`config.mk`:
```
export PLATFORM = ihp-sg13g2
export DESIGN_NAME = ysyx_23060184_mem_stage
export DESIGN_NICKNAME = d
export VERILOG_FILES = /design/src/rtl/ysyx_23060184_mem_stage_pkg.sv /design/src/rtl/ysyx_23060184_mem_stage_load_ext.sv /design/src/rtl/ysyx_23060184_mem_stage.sv
export SDC_FILE = /design/constraint.sdc
export NUM_CORES = 1
export LEC_CHECK = 0
export BUFFER_PORTS_ARGS = -buffer_cell sg13g2_buf_2
export CAP_MARGIN = 20
export CORE_MARGIN = 24
export CORE_UTILIZATION = 25
export CTS_BUF_LIST = sg13g2_buf_4 sg13g2_buf_8
export DETAILED_ROUTE_END_ITERATION = 8
export SLEW_MARGIN = 20
export SYNTH_ARGS = -nofsm -noshare
export SYNTH_HDL_FRONTEND = slang
export SYNTH_HIERARCHICAL = 1
export SYNTH_SLANG_ARGS = --single-unit
```
`constraint.sdc`:
```
create_clock -name clk -period 2.2 [get_ports clk]
set_input_delay 0.44 -clock clk [delete_from_list [all_inputs] [get_ports clk]]
set_output_delay 0.44 -clock clk [all_outputs]
set_load 0.005 [all_outputs]
```
`src/rtl/ysyx_23060184_mem_stage_pkg.sv`:
```
`default_nettype none
// ============================================================================
// Module   : ysyx_23060184_defs (package)
// Purpose  : Shared widths, load-type encodings and memory-stage FSM states
//            for the ysyx_23060184 MEM stage.
// Revision : 1.0 - initial release
// ============================================================================
package ysyx_23060184_defs;

    localparam int DATA_WIDTH        = 32;
    localparam int WMASK_LENGTH      = DATA_WIDTH / 8;
    localparam int ROPCODE_LENGTH    = 3;
    localparam int RESULT_SRC_LENGTH = 2;
    localparam int REG_LENGTH        = 5;

    // Load-extension opcodes; codes 5..7 fall back to a full-word load
    localparam logic [ROPCODE_LENGTH-1:0] ROP_LW  = 3'd0;
    localparam logic [ROPCODE_LENGTH-1:0] ROP_LB  = 3'd1;
    localparam logic [ROPCODE_LENGTH-1:0] ROP_LBU = 3'd2;
    localparam logic [ROPCODE_LENGTH-1:0] ROP_LH  = 3'd3;
    localparam logic [ROPCODE_LENGTH-1:0] ROP_LHU = 3'd4;

    typedef enum logic [1:0] {
        ST_IDLE = 2'd0,
        ST_REQ  = 2'd1,
        ST_RESP = 2'd2
    } memState_t;

endpackage
`default_nettype wire

```
`src/rtl/ysyx_23060184_mem_stage_load_ext.sv`:
```
`default_nettype none
// ============================================================================
// Module   : ysyx_23060184_load_ext
// Purpose  : Shifts the addressed lane of a bus word down to bit 0 and
//            sign- or zero-extends it according to the load type.
// Revision : 1.0 - initial release
// ============================================================================
module ysyx_23060184_load_ext
    import ysyx_23060184_defs::*;
(
    input  logic [DATA_WIDTH-1:0]     i_rdata,
    input  logic [1:0]                i_off,
    input  logic [ROPCODE_LENGTH-1:0] i_ropcode,
    output logic [DATA_WIDTH-1:0]     o_loadValue
);

    logic [DATA_WIDTH-1:0] w_shifted;

    // Bytes above the word end shift in as zero; misaligned halves are not split
    assign w_shifted = i_rdata >> {i_off, 3'b000};

    // Select the lane slice and widen it per load type
    always_comb begin
        o_loadValue = w_shifted;
        case (i_ropcode)
            ROP_LB:  o_loadValue = {{(DATA_WIDTH-8){w_shifted[7]}}, w_shifted[7:0]};
            ROP_LBU: o_loadValue = {{(DATA_WIDTH-8){1'b0}}, w_shifted[7:0]};
            ROP_LH:  o_loadValue = {{(DATA_WIDTH-16){w_shifted[15]}}, w_shifted[15:0]};
            ROP_LHU: o_loadValue = {{(DATA_WIDTH-16){1'b0}}, w_shifted[15:0]};
            default: o_loadValue = w_shifted;
        endcase
    end

endmodule
`default_nettype wire

```
`src/rtl/ysyx_23060184_mem_stage.sv`:
```
`default_nettype none
// ============================================================================
// Module   : ysyx_23060184_mem_stage
// Purpose  : Memory-access stage. Runs one valid/ready bus transaction per
//            load/store, aligns store data and strobes, extends load data
//            and holds the result in a registered write-back slot.
// Revision : 1.0 - initial release
// ============================================================================
module ysyx_23060184_mem_stage
    import ysyx_23060184_defs::*;
(
    input  logic                         clk,
    input  logic                         reset,
    input  logic                         Mvalid,
    output logic                         Mready,
    input  logic                         RegWriteM,
    input  logic                         MemReadM,
    input  logic                         MemWriteM,
    input  logic [WMASK_LENGTH-1:0]      WmaskM,
    input  logic [ROPCODE_LENGTH-1:0]    RopcodeM,
    input  logic [RESULT_SRC_LENGTH-1:0] ResultSrcM,
    input  logic [DATA_WIDTH-1:0]        WriteDataM,
    input  logic [DATA_WIDTH-1:0]        PCPlus4M,
    input  logic [DATA_WIDTH-1:0]        CsrReadM,
    input  logic [DATA_WIDTH-1:0]        ALUResultM,
    input  logic [REG_LENGTH-1:0]        RdM,
    output logic                         req_valid,
    input  logic                         req_ready,
    output logic                         req_write,
    output logic [DATA_WIDTH-1:0]        req_addr,
    output logic [DATA_WIDTH-1:0]        req_wdata,
    output logic [WMASK_LENGTH-1:0]      req_wstrb,
    input  logic                         resp_valid,
    input  logic [DATA_WIDTH-1:0]        resp_rdata,
    output logic                         Wvalid,
    input  logic                         Wready,
    output logic                         RegWriteW,
    output logic [RESULT_SRC_LENGTH-1:0] ResultSrcW,
    output logic [REG_LENGTH-1:0]        RdW,
    output logic [DATA_WIDTH-1:0]        PCPlus4W,
    output logic [DATA_WIDTH-1:0]        CsrReadW,
    output logic [DATA_WIDTH-1:0]        ALUResultW,
    output logic [DATA_WIDTH-1:0]        ReadDataW
);

    memState_t                    r_state;

    // Captured instruction, held stable while the bus transaction runs
    logic                         r_regWrite;
    logic                         r_memRead;
    logic                         r_memWrite;
    logic [WMASK_LENGTH-1:0]      r_wmask;
    logic [ROPCODE_LENGTH-1:0]    r_ropcode;
    logic [RESULT_SRC_LENGTH-1:0] r_resultSrc;
    logic [DATA_WIDTH-1:0]        r_writeData;
    logic [DATA_WIDTH-1:0]        r_pcPlus4;
    logic [DATA_WIDTH-1:0]        r_csrRead;
    logic [DATA_WIDTH-1:0]        r_aluResult;
    logic [REG_LENGTH-1:0]        r_rd;

    // Write-back slot
    logic                         r_wValid;
    logic                         r_regWriteW;
    logic [RESULT_SRC_LENGTH-1:0] r_resultSrcW;
    logic [REG_LENGTH-1:0]        r_rdW;
    logic [DATA_WIDTH-1:0]        r_pcPlus4W;
    logic [DATA_WIDTH-1:0]        r_csrReadW;
    logic [DATA_WIDTH-1:0]        r_aluResultW;
    logic [DATA_WIDTH-1:0]        r_readDataW;

    logic                         w_accept;
    logic                         w_isMem;
    logic [1:0]                   w_off;
    logic [DATA_WIDTH-1:0]        w_loadValue;

    // New work only when idle and the slot is free or draining this edge
    assign Mready   = (r_state == ST_IDLE) && (!r_wValid || Wready);
    assign w_accept = Mvalid && Mready;
    assign w_isMem  = MemReadM || MemWriteM;
    assign w_off    = r_aluResult[1:0];

    // Bus request: address word-aligned, store lanes shifted into place
    assign req_valid = (r_state == ST_REQ);
    assign req_write = r_memWrite;
    assign req_addr  = {r_aluResult[DATA_WIDTH-1:2], 2'b00};
    assign req_wdata = r_writeData << {w_off, 3'b000};
    assign req_wstrb = r_memWrite ? (r_wmask << w_off) : '0;

    assign Wvalid     = r_wValid;
    assign RegWriteW  = r_regWriteW;
    assign ResultSrcW = r_resultSrcW;
    assign RdW        = r_rdW;
    assign PCPlus4W   = r_pcPlus4W;
    assign CsrReadW   = r_csrReadW;
    assign ALUResultW = r_aluResultW;
    assign ReadDataW  = r_readDataW;

    ysyx_23060184_load_ext u_loadExt (
        .i_rdata     (resp_rdata),
        .i_off       (w_off),
        .i_ropcode   (r_ropcode),
        .o_loadValue (w_loadValue)
    );

    // Stage FSM: accept, issue request, await response, fill write-back slot
    always_ff @(posedge clk) begin
        if (reset) begin
            r_state      <= ST_IDLE;
            r_regWrite   <= 1'b0;
            r_memRead    <= 1'b0;
            r_memWrite   <= 1'b0;
            r_wmask      <= '0;
            r_ropcode    <= '0;
            r_resultSrc  <= '0;
            r_writeData  <= '0;
            r_pcPlus4    <= '0;
            r_csrRead    <= '0;
            r_aluResult  <= '0;
            r_rd         <= '0;
            r_wValid     <= 1'b0;
            r_regWriteW  <= 1'b0;
            r_resultSrcW <= '0;
            r_rdW        <= '0;
            r_pcPlus4W   <= '0;
            r_csrReadW   <= '0;
            r_aluResultW <= '0;
            r_readDataW  <= '0;
        end else begin
            // Slot drains on Wready; a result loaded below on this edge wins
            if (r_wValid && Wready) begin
                r_wValid <= 1'b0;
            end
            case (r_state)
                ST_IDLE: begin
                    if (w_accept) begin
                        r_regWrite  <= RegWriteM;
                        r_memRead   <= MemReadM;
                        r_memWrite  <= MemWriteM;
                        r_wmask     <= WmaskM;
                        r_ropcode   <= RopcodeM;
                        r_resultSrc <= ResultSrcM;
                        r_writeData <= WriteDataM;
                        r_pcPlus4   <= PCPlus4M;
                        r_csrRead   <= CsrReadM;
                        r_aluResult <= ALUResultM;
                        r_rd        <= RdM;
                        if (w_isMem) begin
                            r_state <= ST_REQ;
                        end else begin
                            r_wValid     <= 1'b1;
                            r_regWriteW  <= RegWriteM;
                            r_resultSrcW <= ResultSrcM;
                            r_rdW        <= RdM;
                            r_pcPlus4W   <= PCPlus4M;
                            r_csrReadW   <= CsrReadM;
                            r_aluResultW <= ALUResultM;
                            r_readDataW  <= '0;
                        end
                    end
                end
                ST_REQ: begin
                    if (req_ready) begin
                        r_state <= ST_RESP;
                    end
                end
                ST_RESP: begin
                    if (resp_valid) begin
                        r_state      <= ST_IDLE;
                        r_wValid     <= 1'b1;
                        r_regWriteW  <= r_regWrite;
                        r_resultSrcW <= r_resultSrc;
                        r_rdW        <= r_rd;
                        r_pcPlus4W   <= r_pcPlus4;
                        r_csrReadW   <= r_csrRead;
                        r_aluResultW <= r_aluResult;
                        r_readDataW  <= r_memRead ? w_loadValue : '0;
                    end
                end
                default: r_state <= ST_IDLE;
            endcase
        end
    end

endmodule
`default_nettype wire

```
After elaboration in Yosys (flattened, before gate mapping):

Index checks and enable logic that the tools add are counted.

* mux-type cells: 41
* shift operators: 3
* eq/ne operators: 11
* reduce and logical (&&, ||, !) cells: 11

Operator list (count)
* 32-bit 2-to-1 mux: 13
* 32-bit one-hot mux with 2 select lines: 4
* 32-bit one-hot mux with 4 select lines: 1
* 32-bit by 5-bit left shift with 32-bit output: 1
* 32-bit by 5-bit >> shifter with 32-bit output: 1
* 5-bit 2-to-1 mux: 3
* 2-bit 2-to-1 mux: 7
* 5-bit one-hot mux with 2 select lines: 1
* 2-bit != test (second input constant): 4
* 4-bit AND reduction: 2
* 1-bit 2-to-1 mux: 7
* 3-bit by 2-bit == test with 1-bit output (second input constant): 2
* 2-bit one-hot mux with 3 select lines: 1
* 4-bit 2-to-1 mux: 1
* 1-bit one-hot mux with 2 select lines: 2
* 2-bit one-hot mux with 2 select lines: 1
* 4-bit by 2-bit left shift with 4-bit output: 1
* 3-bit by 1-bit == test with 1-bit output (second input constant): 1
* 3-bit == test (second input constant): 1
* 1-bit logical AND: 3
* 2-bit by 1-bit == test with 1-bit output (second input constant): 1
* 2-bit == test (second input constant): 1
* 2-bit zero test: 1
* 1-bit logical OR: 2
* 4 further kinds: 4

* input port bits: 183
* word-level logic and storage cells: 86
* register bits after elaboration: 284
* output and inout bits: 208

Depth between registers and ports, before layout:

Gate-level depths: netlist of the first run.

* depth after elaboration: 6
* mapped depth: 9

By module:

The synthesis of the first run kept the hierarchy.

By module, submodules not included
* ysyx_23060184_mem_stage: sequential area each 13912.8 µm², times used 1, area an instance 25700.9 µm², cells an instance 1540
* ysyx_23060184_load_ext: sequential area each 0.0 µm², times used 1, area an instance 1429.4 µm², cells an instance 135

Worst setup path before layout of the first run:

No wires, ideal clock.

* kind: reg-to-output
* start: reg r_aluResult[1]
* end: out req_wstrb[3]
* cell stages (with the launch flop): 5
* setup slack: 0.895 ns
* arrival time: 0.865 ns
* cell sequence: dfrbpq_1 buf_1 buf_1 mux4_1 and2_1

* longest elaborated chain between the ends: 2

RTL lines
* from (decl): RTL line ysyx_23060184_mem_stage.sv:58 `logic [DATA_WIDTH-1:0] r_aluResult;`
* from (signal assigned): RTL line ysyx_23060184_mem_stage.sv:145 `r_aluResult <= ALUResultM;`
* 4-bit by 2-bit left shift with 4-bit output: RTL line ysyx_23060184_mem_stage.sv:87 `assign req_wstrb = r_memWrite ? (r_wmask << w_off) : '0;`
* 4-bit 2-to-1 mux: RTL line ysyx_23060184_mem_stage.sv:87
* to (decl): RTL line ysyx_23060184_mem_stage.sv:32 `output logic [WMASK_LENGTH-1:0] req_wstrb,`

No other way between the ends.

Worst setup path in the final report of the first run:

* start: reg r_aluResult[1]
* end: out req_wdata[16]

* longest elaborated chain between the ends: 1

RTL lines
* 32-bit by 5-bit left shift with 32-bit output: RTL line ysyx_23060184_mem_stage.sv:86 `assign req_wdata = r_writeData << {w_off, 3'b000};`
* to (decl): RTL line ysyx_23060184_mem_stage.sv:31 `output logic [DATA_WIDTH-1:0] req_wdata,`

No other way between the ends.

==> results of run 1 <==
[power groups by stage]
stage | Combinational [W] | Clock [W] | Sequential, W
after global placement | 0.00131 | 0 | 0.00752
final | 0.00133 | 0.00306 | 0.00745
after global routing | 0.00148 | 0.00332 | 0.00746
after detailed placement | 0.00132 | 0 | 0.00752
after floorplan | 0.000784 | 0 | 0.00747
after CTS | 0.00132 | 0.00312 | 0.00745
[placed cells by master (no fill, tap or decap)]
cell	n
a21o_1	1
a21oi_1	198
a221oi_1	1
a22oi_1	9
and2_1	27
and3_1	4
buf_1	210
buf_2	417
buf_4	5
buf_8	53
dfrbpq_1	284
inv_1	10
inv_2	1
mux2_1	124
mux4_1	2
nand2_1	457
nand2_2	1
nand2b_1	19
nand3_1	10
nand3b_1	2
nand4_1	137
nor2_1	15
nor2_2	1
nor2b_1	12
nor2b_2	1
nor3_1	2
nor3_2	1
o21ai_1	161
or3_1	1
or4_1	1
tiehi	284
tielo	2
[through the flow]
stage | utilization | area, um2
after global placement | 0.3075 | 32920
final | 0.3185 | 34090
after global routing | 0.3185 | 34090
after floorplan | - | 29190
after CTS | 0.3185 | 34090
after detailed placement | 0.3075 | 32920
[worst max-delay path by stage]
stage,from,end,slack (ns)
6_report,r_aluResult[1],req_wdata[16],0.22
3_5_place_dp,MemWriteM,ALUResultW[22],0.31
2_1_floorplan,r_aluResult[1],req_wstrb[3],0.90
4_1_cts,r_aluResult[1],req_wdata[16],0.17
5_1_grt,r_aluResult[1],req_wdata[16],0.02
3_3_place_gp,Wready,r_memRead,0.33
[sequential cells by signal (all words and copies together) (netlist names), 2 cells and up]
register,count
ReadDataW,32
ALUResultW,32
r_pcPlus4,32
r_aluResult,32
PCPlus4W,32
r_state,2
RdW,5
r_csrRead,32
ResultSrcW,2
r_wmask,4
r_writeData,32
CsrReadW,32
r_rd,5
r_resultSrc,2
r_ropcode,3
[area by class of cell]
| class | count | area (um2) | area share |
|---|---|---|---|
| clock buffer | 49 | 1156 | 0.03390 |
| clock inverter | 3 | 18.14 | 0.0005322 |
| inverter | 8 | 43.55 | 0.001277 |
| multi-input combinational | 1187 | 11410 | 0.3348 |
| sequential | 284 | 13910 | 0.4081 |
| tie | 286 | 2076 | 0.06088 |
| timing repair buffer | 636 | 5474 | 0.1606 |
[routing by layer]
layer | global-route usage | part of all wire | up-vias
Metal1 | - | - | 7242
Metal2 | 0.1553 | 0.49 | 6394
Metal3 | 0.1232 | 0.50 | 191
Metal4 | 0.0002946 | 0.015 | 2
Metal5 | 0 | 0.000026 | -
[critical path, cell delays in order (launching register included)]
cell and delay, ns:
dfrbpq_1 0.33, buf_2 0.19, buf_2 0.16, buf_1 0.17
a21oi_1 0.14, o21ai_1 0.11, buf_2 0.11
[Yosys cell counts, drive strengths merged]
| master | instances |
|---|---|
| nand2 | 458 |
| dfrbpq | 284 |
| a21oi | 198 |
| buf | 194 |
| o21ai | 161 |
| nand4 | 137 |
| mux2 | 124 |
| and2 | 27 |
| nand2b | 19 |
| nor2 | 16 |
| nor2b | 13 |
| nand3 | 10 |
| a22oi | 9 |
| inv | 8 |
| and3 | 4 |
| nor3 | 3 |
| mux4 | 2 |
| nand3b | 2 |
| a21o | 1 |
| a221oi | 1 |
| or3 | 1 |
| or4 | 1 |
| tiehi | 1 |
| tielo | 1 |
[cells by family after synthesis]
| logic type | Yosys count |
|---|---|
| compound gates | 370 |
| buf+inv | 202 |
| flops | 284 |
| mux | 126 |
| other cells | 2 |
| simple gates | 691 |
==> results.md, run 1 <==
* CTS Buf Count at 45
* Sequential fraction of the synthesis area at 0.5128
* First-pass DRT Iterations at 5
* Reg clk slew, reported paths at approximately 0.04 ns
* Setup TNS at 0 ns
* H-Tree Level Count at 3
* Worst Tran Pin Value at ~0.48 ns
* Worst r2r path cells at 6
* Final worst setup slack at 0.2211 ns
* Post-synthesis instance area at 27130 um2
* Post-DP HPWL at 64.10 mm
* Fraction of layout cells with a size suffix above 1 at 0.1957
* Die X at 377.4 um
* Reg2reg setup slack at 0.53 ns
* Switching power at ~0.0023 W
* Starting DRC count in detailed routing at ~580
* Ant. Diodes at 0
* Latest clock arrival within the worst-skew pair at 0.32 ns
* Vias/cell at 5.638
* DIE AREA at 142500 um2
* Global route overflow at 0
* Post_cts resized at 0
* DRT Wirelength at 77.34 mm
* Final cell count without fillers at 2453
* Synth Register Bits at about 280
* Initial Utilization at 0.2535
* Clock root buffer: buf_8
* Worst hold endpoint: r_writeData[19]
* Initial antenna violation count at 0
* Syn. warnings at 4
* Number of max-cap violations at 0
* Setup-failing EPs final at 0
* Place WS at 0.3108 ns
* GRT Overall Usage at 0.06906
* Hold crit path type: input pin to register
* DRT antenna net count at 0
* Clock network fraction of total power at 0.259
* Worst EP required at 1.76 ns
* Site row count at 86
* CTS max path bufs at 3
* Worst VDD drop at 9831 uV
* Drt drc at 0
* Worst Hold Slack at 0.2881 ns
* Core outline area at around 110000 um2
* Power consumption at 0.01183 W
* Min-Delay Path Depth at 3
* First-pass GRT wire length at roughly 110 mm
* Layout Nets at 2631
* Int Power at 0.009523 W
* Largest family of logic cells by synthesized area: simple AND/OR/NAND/NOR gates
* Comb power frac at 0.112
* Average size of a mapped cell at 16.20 um2
* Outcome: finished clean
* Cell Count Post-Placement at 2401
* Slew margin rel. at 0.8101
* F_max at 505.3 MHz
* HP Start: WriteDataM[19]
* Slew Viols, Final at 0
* Hold-fix buffers at CTS at 0
* Top area cells in the synthesized netlist: dfrbpq_1 (51%), nand2_1 (12%), mux2_1 (8.3%)
* RSZ-0062 raised after global routing: false
* Postcts setup bufs at 0
* Final cycle utilization of the critical path at 0.8995
* Final Hold Fails at 0
* N_taps at 0
* Clock sinks at roughly 280
* Mapped Cells at roughly 1700
* Fillcell total at 7194
* Max-fanout violation count at 0
* CP Launch Type: register
* Pwr per Cell Area at 347.1 nW/um2
* Area delta synth->final at 25.67%
* R2r startpoint: r_state[1]
* Compound-Gate Fraction of Synth Area at 0.1246
* Number of global-route vias before repair at 14440
* Largest net degree at the start of global routing at 9
* CP Capture Type: output pin
* Lkg Pwr at 4689 nW
* Arr. time, crit path at 1.54 ns
* Fin crit period at roughly 2.0 ns
* Mux contribution to synthesized area at 0.08574
* RD Place Congestion at 0.6122
* Via count at 13830
* CP Class: register to output pin
* Port Buffer Count at 388
* Synth top area share at 0.5128
* CTS tree: done
* Register share of total power at 0.629
* Clock Skew at 0.007568 ns
* Die height at 377.4 um
* I/O pin count at 391
* Wire length on Metal4 at 1.131 mm
* XOR/XNOR Fraction of Synth Area at 0
* Critical path peak fanout at 8
* WL Metal2 at ~38 mm
* Net Sw Frac at 0.1949
* Wire per inst at 31.53 um
* Metal3 WL at 38.36 mm
* Synth unique cells at 32
* Worst r2r dst: ReadDataW[16]
* Simple-gate share of the synthesized area at 0.2103
* Area leader, netlist: dfrbpq_1
(Power assumes the default switching activity.)
==> run 2: changes to the inputs <==
--- a/config.mk
+++ b/config.mk
@@ -14,5 +14,4 @@
 export SLEW_MARGIN = 20
 export SYNTH_ARGS = -nofsm -noshare
 export SYNTH_HDL_FRONTEND = slang
-export SYNTH_HIERARCHICAL = 1
 export SYNTH_SLANG_ARGS = --single-unit
==> results.md, run 2 <==
* FF/Latch Area at between 10000 and 15000 um2
* CP Class: register to output pin
* Critical-path top delay cell: dfrbpq_1
* Die height at 377.5 um
* Arr. time, crit path at approximately 1.5 ns
* F_max at 528.1 MHz
* Hold-fix buffers at CTS at 0
* Post_cts resized at 0
* First-pass DRT Iterations at 6
* Average size of a mapped cell at around 16 um2
* Most frequent cells in the layout: nand2_1 (541), buf_2 (405), dfrbpq_1 (284), tiehi (284), a21oi_1 (267)
* Worst path top cell family by delay: buffers and inverters
* Fin crit period at 1.894 ns
* Top cells by count, synth: nand2_1 (541), dfrbpq_1 (284), a21oi_1 (267), mux2_1 (132), nor2b_1 (107)
* Utilization after layout at 0.3188
* Clock Skew at 0.01011 ns
* Pwr per Cell Area at 344.9 nW/um2
* Crit-path cells: buf_1 > buf_1 > and2_1 > a21oi_1 > o21ai_1 > and2_1 > buf_2
* N_taps at 0
* Setup-failing EPs final at 0
* Layout Nets at 2650
* Lkg Pwr at 4685 nW
* Commonest non-fill, non-tap cell in the layout: nand2_1
* Final Hold Fails at 0
* Worst EP required at 1.76 ns
* Setup TNS at 0 ns
* Synth Register Bits at 284
* Die X at 377.5 um
* Ys flop type: dfrbpq_1
* First-pass GRT wire length at approximately 110 mm
* Wire per inst at 30.22 um
* Sequential fraction of the synthesis area at 0.5127
* Fillcell total at roughly 7000
* DIE AREA at 142500 um2
* Initial antenna violation count at 1
* Synth unique cells at 32
* Crit path largest cell delay at 0.26 ns
* Cell Count Post-Placement at roughly 2400
* Wire length on Metal4 at 1.689 mm
* DRT Wirelength at ~75 mm
* Slew margin rel. at 0.8385
* Area of the multi-input gates at ~12000 um2
* Hold crit path type: register to register
* Number of global-route vias before repair at approximately 14000
* Syn. warnings at 1
* Final cycle utilization of the critical path at 0.8607
* DRT antenna net count at 0
* Mapped Cells at roughly 1700
* Drt drc at 0
* Max-fanout violation count at 0
* Clock root buffer: buf_8
* H-Tree Level Count at 3
* Number of max-cap violations at 0
* Top area cells in the synthesized netlist: dfrbpq_1 (51%), nand2_1 (14%), a21oi_1 (8.9%)
* Worst Tran Pin Value at 0.4049 ns
* Reg clk slew, reported paths at roughly 0.030 ns
* Post-synthesis instance area at 27140 um2
* Worst VDD drop at 7200 uV
* Outcome: finished clean
* Port Buffer Count at 388
* Metal3 WL at 34.80 mm
* WL Metal2 at 38.29 mm
* Power consumption at 0.01177 W
* CTS tree: done
* Clock sinks at ~280
* Count leader, synth: nand2_1
* GRT Overall Usage at 0.06713
* Core outline area at ~110000 um2
* Largest net degree at the start of global routing at 9
* Ant. Diodes at 0
* RD Place Congestion at 0.5993
* CTS Buf Count at 46
* Critical path buffer and inverter count at 3
* Postcts setup bufs at 0
* CP Launch Type: register
* Starting DRC count in detailed routing at 621
* CTS max path bufs at 3
* Critical path peak fanout at 7
* Latest clock arrival within the worst-skew pair at ~0.31 ns
* Via count at 13300
* RSZ-0062 raised after global routing: false
* Global route overflow at 0
* Site row count at 86
* Slew Viols, Final at 0
* Fraction of layout cells with a size suffix above 1 at 0.1915
* Area leader, netlist: dfrbpq_1
* Initial Utilization at 0.2535
* Post-DP HPWL at between 60 and 70 mm
* I/O pin count at 391
* Synth top area share at 0.5127
* Vias/cell at roughly 5.4
* Final cell count without fillers at 2475
* CP Capture Type: output pin
* Area delta synth->final at 25.75%
[run 2: layer usage]
metal / GRT usage / share of wire / up-vias
Metal5: 0 / 0.00027 / -
Metal4: 0.0008838 / 0.023 / 4
Metal3: 0.1135 / 0.47 / 208
Metal2: 0.1582 / 0.51 / 6005
Metal1: - / - / 7087
[run 2: layout make-up]
| type | count | share of cell area |
|---|---|---|
| timing repair buffer | 602 | 0.1537 |
| sequential | 284 | 0.4077 |
| multi-input combinational | 1235 | 0.3398 |
| tie | 286 | 0.06083 |
| inverter | 12 | 0.001914 |
| clock buffer | 51 | 0.03525 |
| clock inverter | 5 | 0.0008507 |
[run 2: worst reg2reg max path, stage by stage (launching register included)]
cell and delay, ns:
dfrbpq_1 0.19, buf_1 0.15, nand2b_1 0.28, nor3_2 0.29, buf_2 0.19, buf_1 0.17
nand4_1 0.18, nand3_1 0.09
[run 2: power by group]
part / total (W) / switching (W) / internal (W)
Combinational: 0.00121 / 0.000684 / 0.000526
Sequential: 0.00741 / 0.000105 / 0.00731
Clock: 0.00315 / 0.00143 / 0.00172
Total: 0.0118 / 0.00222 / 0.00955
[run 2: worst paths after layout]
| check | to | slack, ns | start | cells past startpoint |
|---|---|---|---|---|
| max | req_wstrb[2] | 0.31 | r_aluResult[0] | 7 |
| min | r_state[0] | 0.28 | r_state[1] | 1 |
| min reg2reg | r_state[0] | 0.28 | r_state[1] | 1 |
| max reg2reg | ReadDataW[31] | 0.52 | r_state[1] | 7 |
[run 2: stage by stage]
step | hold slack (ns) | cell area (um2) | setup slack [ns]
after floorplan | 0.2773 | 29200 | 0.8758
after global placement | 0.2509 | 32890 | 0.2503
after detailed placement | 0.2687 | 32890 | 0.2526
after CTS | 0.2351 | 34120 | 0.2631
after global routing | 0.2301 | 34120 | 0.1492
final | 0.2777 | 34120 | 0.3064
[run 2: kinds of logic (layout without fill, tap and decap cells)]
kind of cell              Yosys count  count (layout)  synth area share
AOI/OAI and AO/OA                 305             305            0.1031
xor gates and xnor gates            3               3          0.001605
buffers and inverters             188             670           0.05951
DFF                               284             284            0.5127
muxes                             133             133           0.08966
other                               2             286         0.0005349
and+or+nand+nor                   794             794            0.2329
==> run 3: changes to the inputs <==
--- a/config.mk
+++ b/config.mk
@@ -11,6 +11,7 @@
 export CORE_UTILIZATION = 25
 export CTS_BUF_LIST = sg13g2_buf_4 sg13g2_buf_8
 export DETAILED_ROUTE_END_ITERATION = 8
+export MAX_ROUTING_LAYER = Metal4
 export SLEW_MARGIN = 20
 export SYNTH_ARGS = -nofsm -noshare
 export SYNTH_HDL_FRONTEND = slang
==> results.md, run 3 (synthesized netlist as in run 2, its figures left out) <==
* Slew margin rel. at 0.8431
* Worst EP required at 1.76 ns
* H-Tree Level Count at 3
* Area delta synth->final at 25.77%
* F_max at 526.2 MHz
* Max-fanout violation count at 0
* I/O pin count at roughly 390
* First-pass DRT Iterations at 4
* Fin crit period at around 1.9 ns
* Global route overflow at 0
* Clock Skew at slightly above 0.01 ns
* First-pass GRT wire length at approximately 110 mm
* Worst Tran Pin Value at 0.3934 ns
* Post_cts resized at 0
* Power consumption at ~0.012 W
* DIE AREA at 142500 um2
* Initial antenna violation count at 1
* RD Place Congestion at 0.7524
* Latest clock arrival within the worst-skew pair at roughly 0.32 ns
* Setup TNS at 0 ns
* Final cycle utilization of the critical path at 0.8639
* Slew Viols, Final at 0
* Reg clk slew, reported paths at 0.03 ns
* Port Buffer Count at 388
* Post-DP HPWL at slightly above 60 mm
* GRT Overall Usage at 0.09268
* Drt drc at 0
* Postcts setup bufs at 0
* Via count at 13330
* Starting DRC count in detailed routing at 656
* Clock sinks at 284
* Number of max-cap violations at 0
* Site row count at 86
* Final worst setup slack at between 0.2 and 0.3 ns
* DRT antenna net count at 0
* RSZ-0062 raised after global routing: false
* Place WS at 0.2526 ns
* Clock root buffer: buf_8
* Setup-failing EPs final at 0
* Worst VDD drop at 7199 uV
* CP Launch Type: register
* Fraction of layout cells with a size suffix above 1 at 0.1915
* CP Class: register to output pin
* N_taps at 0
* Outcome: finished clean
* Largest net degree at the start of global routing at 9
* Number of global-route vias before repair at 14090
* Hold-fix buffers at CTS at 0
* CTS Buf Count at 46
* Commonest non-fill, non-tap cell in the layout: nand2_1
* CTS tree: done
* Initial Utilization at 0.2535
* Core outline area at around 110000 um2
* CP Capture Type: output pin
* Critical path peak fanout at 8
* Die height at 377.5 um
* Hold crit path type: register to register
* Wire per inst at 30.22 um
* Final Hold Fails at 0
* Die X at 377.5 um
* Most frequent cells in the layout: nand2_1 (541), buf_2 (405), dfrbpq_1 (284), tiehi (284), a21oi_1 (267)
* CTS max path bufs at 3
* Layout Nets at ~2700
* Pwr per Cell Area at between 300 and 400 nW/um2
* Vias/cell at 5.383
* DRT Wirelength at 74.82 mm
* Arr. time, crit path at 1.46 ns
* Lkg Pwr at 4685 nW
## run 3: layer usage
metal	global-route usage	vias to the layer above	wire length (um)
Metal1	-	7082	-
Metal2	0.1583	6018	38330
Metal3	0.1136	229	34840
Metal4	0.0008838	0	1653
Metal5	-	-	0
## run 3: stage by stage
| stage | hold WS, ns | std cells | utilization | area (um2) |
|---|---|---|---|---|
| final | 0.2776 | 2476 | 0.3188 | 34130 |
| after floorplan | 0.2773 | 1993 | - | 29200 |
| after CTS | 0.2351 | 2475 | 0.3188 | 34120 |
| after global placement | 0.2509 | 2419 | 0.3073 | 32890 |
| after global routing | 0.2239 | 2476 | 0.3188 | 34130 |
| after detailed placement | 0.2687 | 2419 | 0.3073 | 32890 |
## run 3: area by class of cell
cell class                 instances  area, um2
clock inverter                     5      29.03
antenna                            1      5.443
sequential                       284      13910
timing repair buffer             602       5244
multi-input combinational       1235      11590
tie                              286       2076
fill                            7182      72910
inverter                          12      65.32
clock buffer                      51       1203
## run 3: report_power, final
group	switching [W]	internal (W)	total (W)
Clock	0.00143	0.00171	0.00315
Combinational	0.000683	0.000526	0.00121
Sequential	0.000105	0.00731	0.00741
## run 3: worst max-delay path, stage by stage, from the launching register on
cell,delay [ns]
dfrbpq_1,0.27
buf_1,0.24
buf_1,0.20
mux4_1,0.27
and2_1,0.09
buf_2,0.08
## run 3: final timing paths
path                            slack, ns      startpoint  depth (start not counted)             end
worst max-delay path                 0.30  r_aluResult[1]                          5    req_wstrb[3]
worst min-delay path                 0.28      r_state[1]                          1      r_state[0]
worst max register to register       0.54      r_state[1]                          8  ALUResultW[15]
worst min register to register       0.28      r_state[1]                          1      r_state[0]
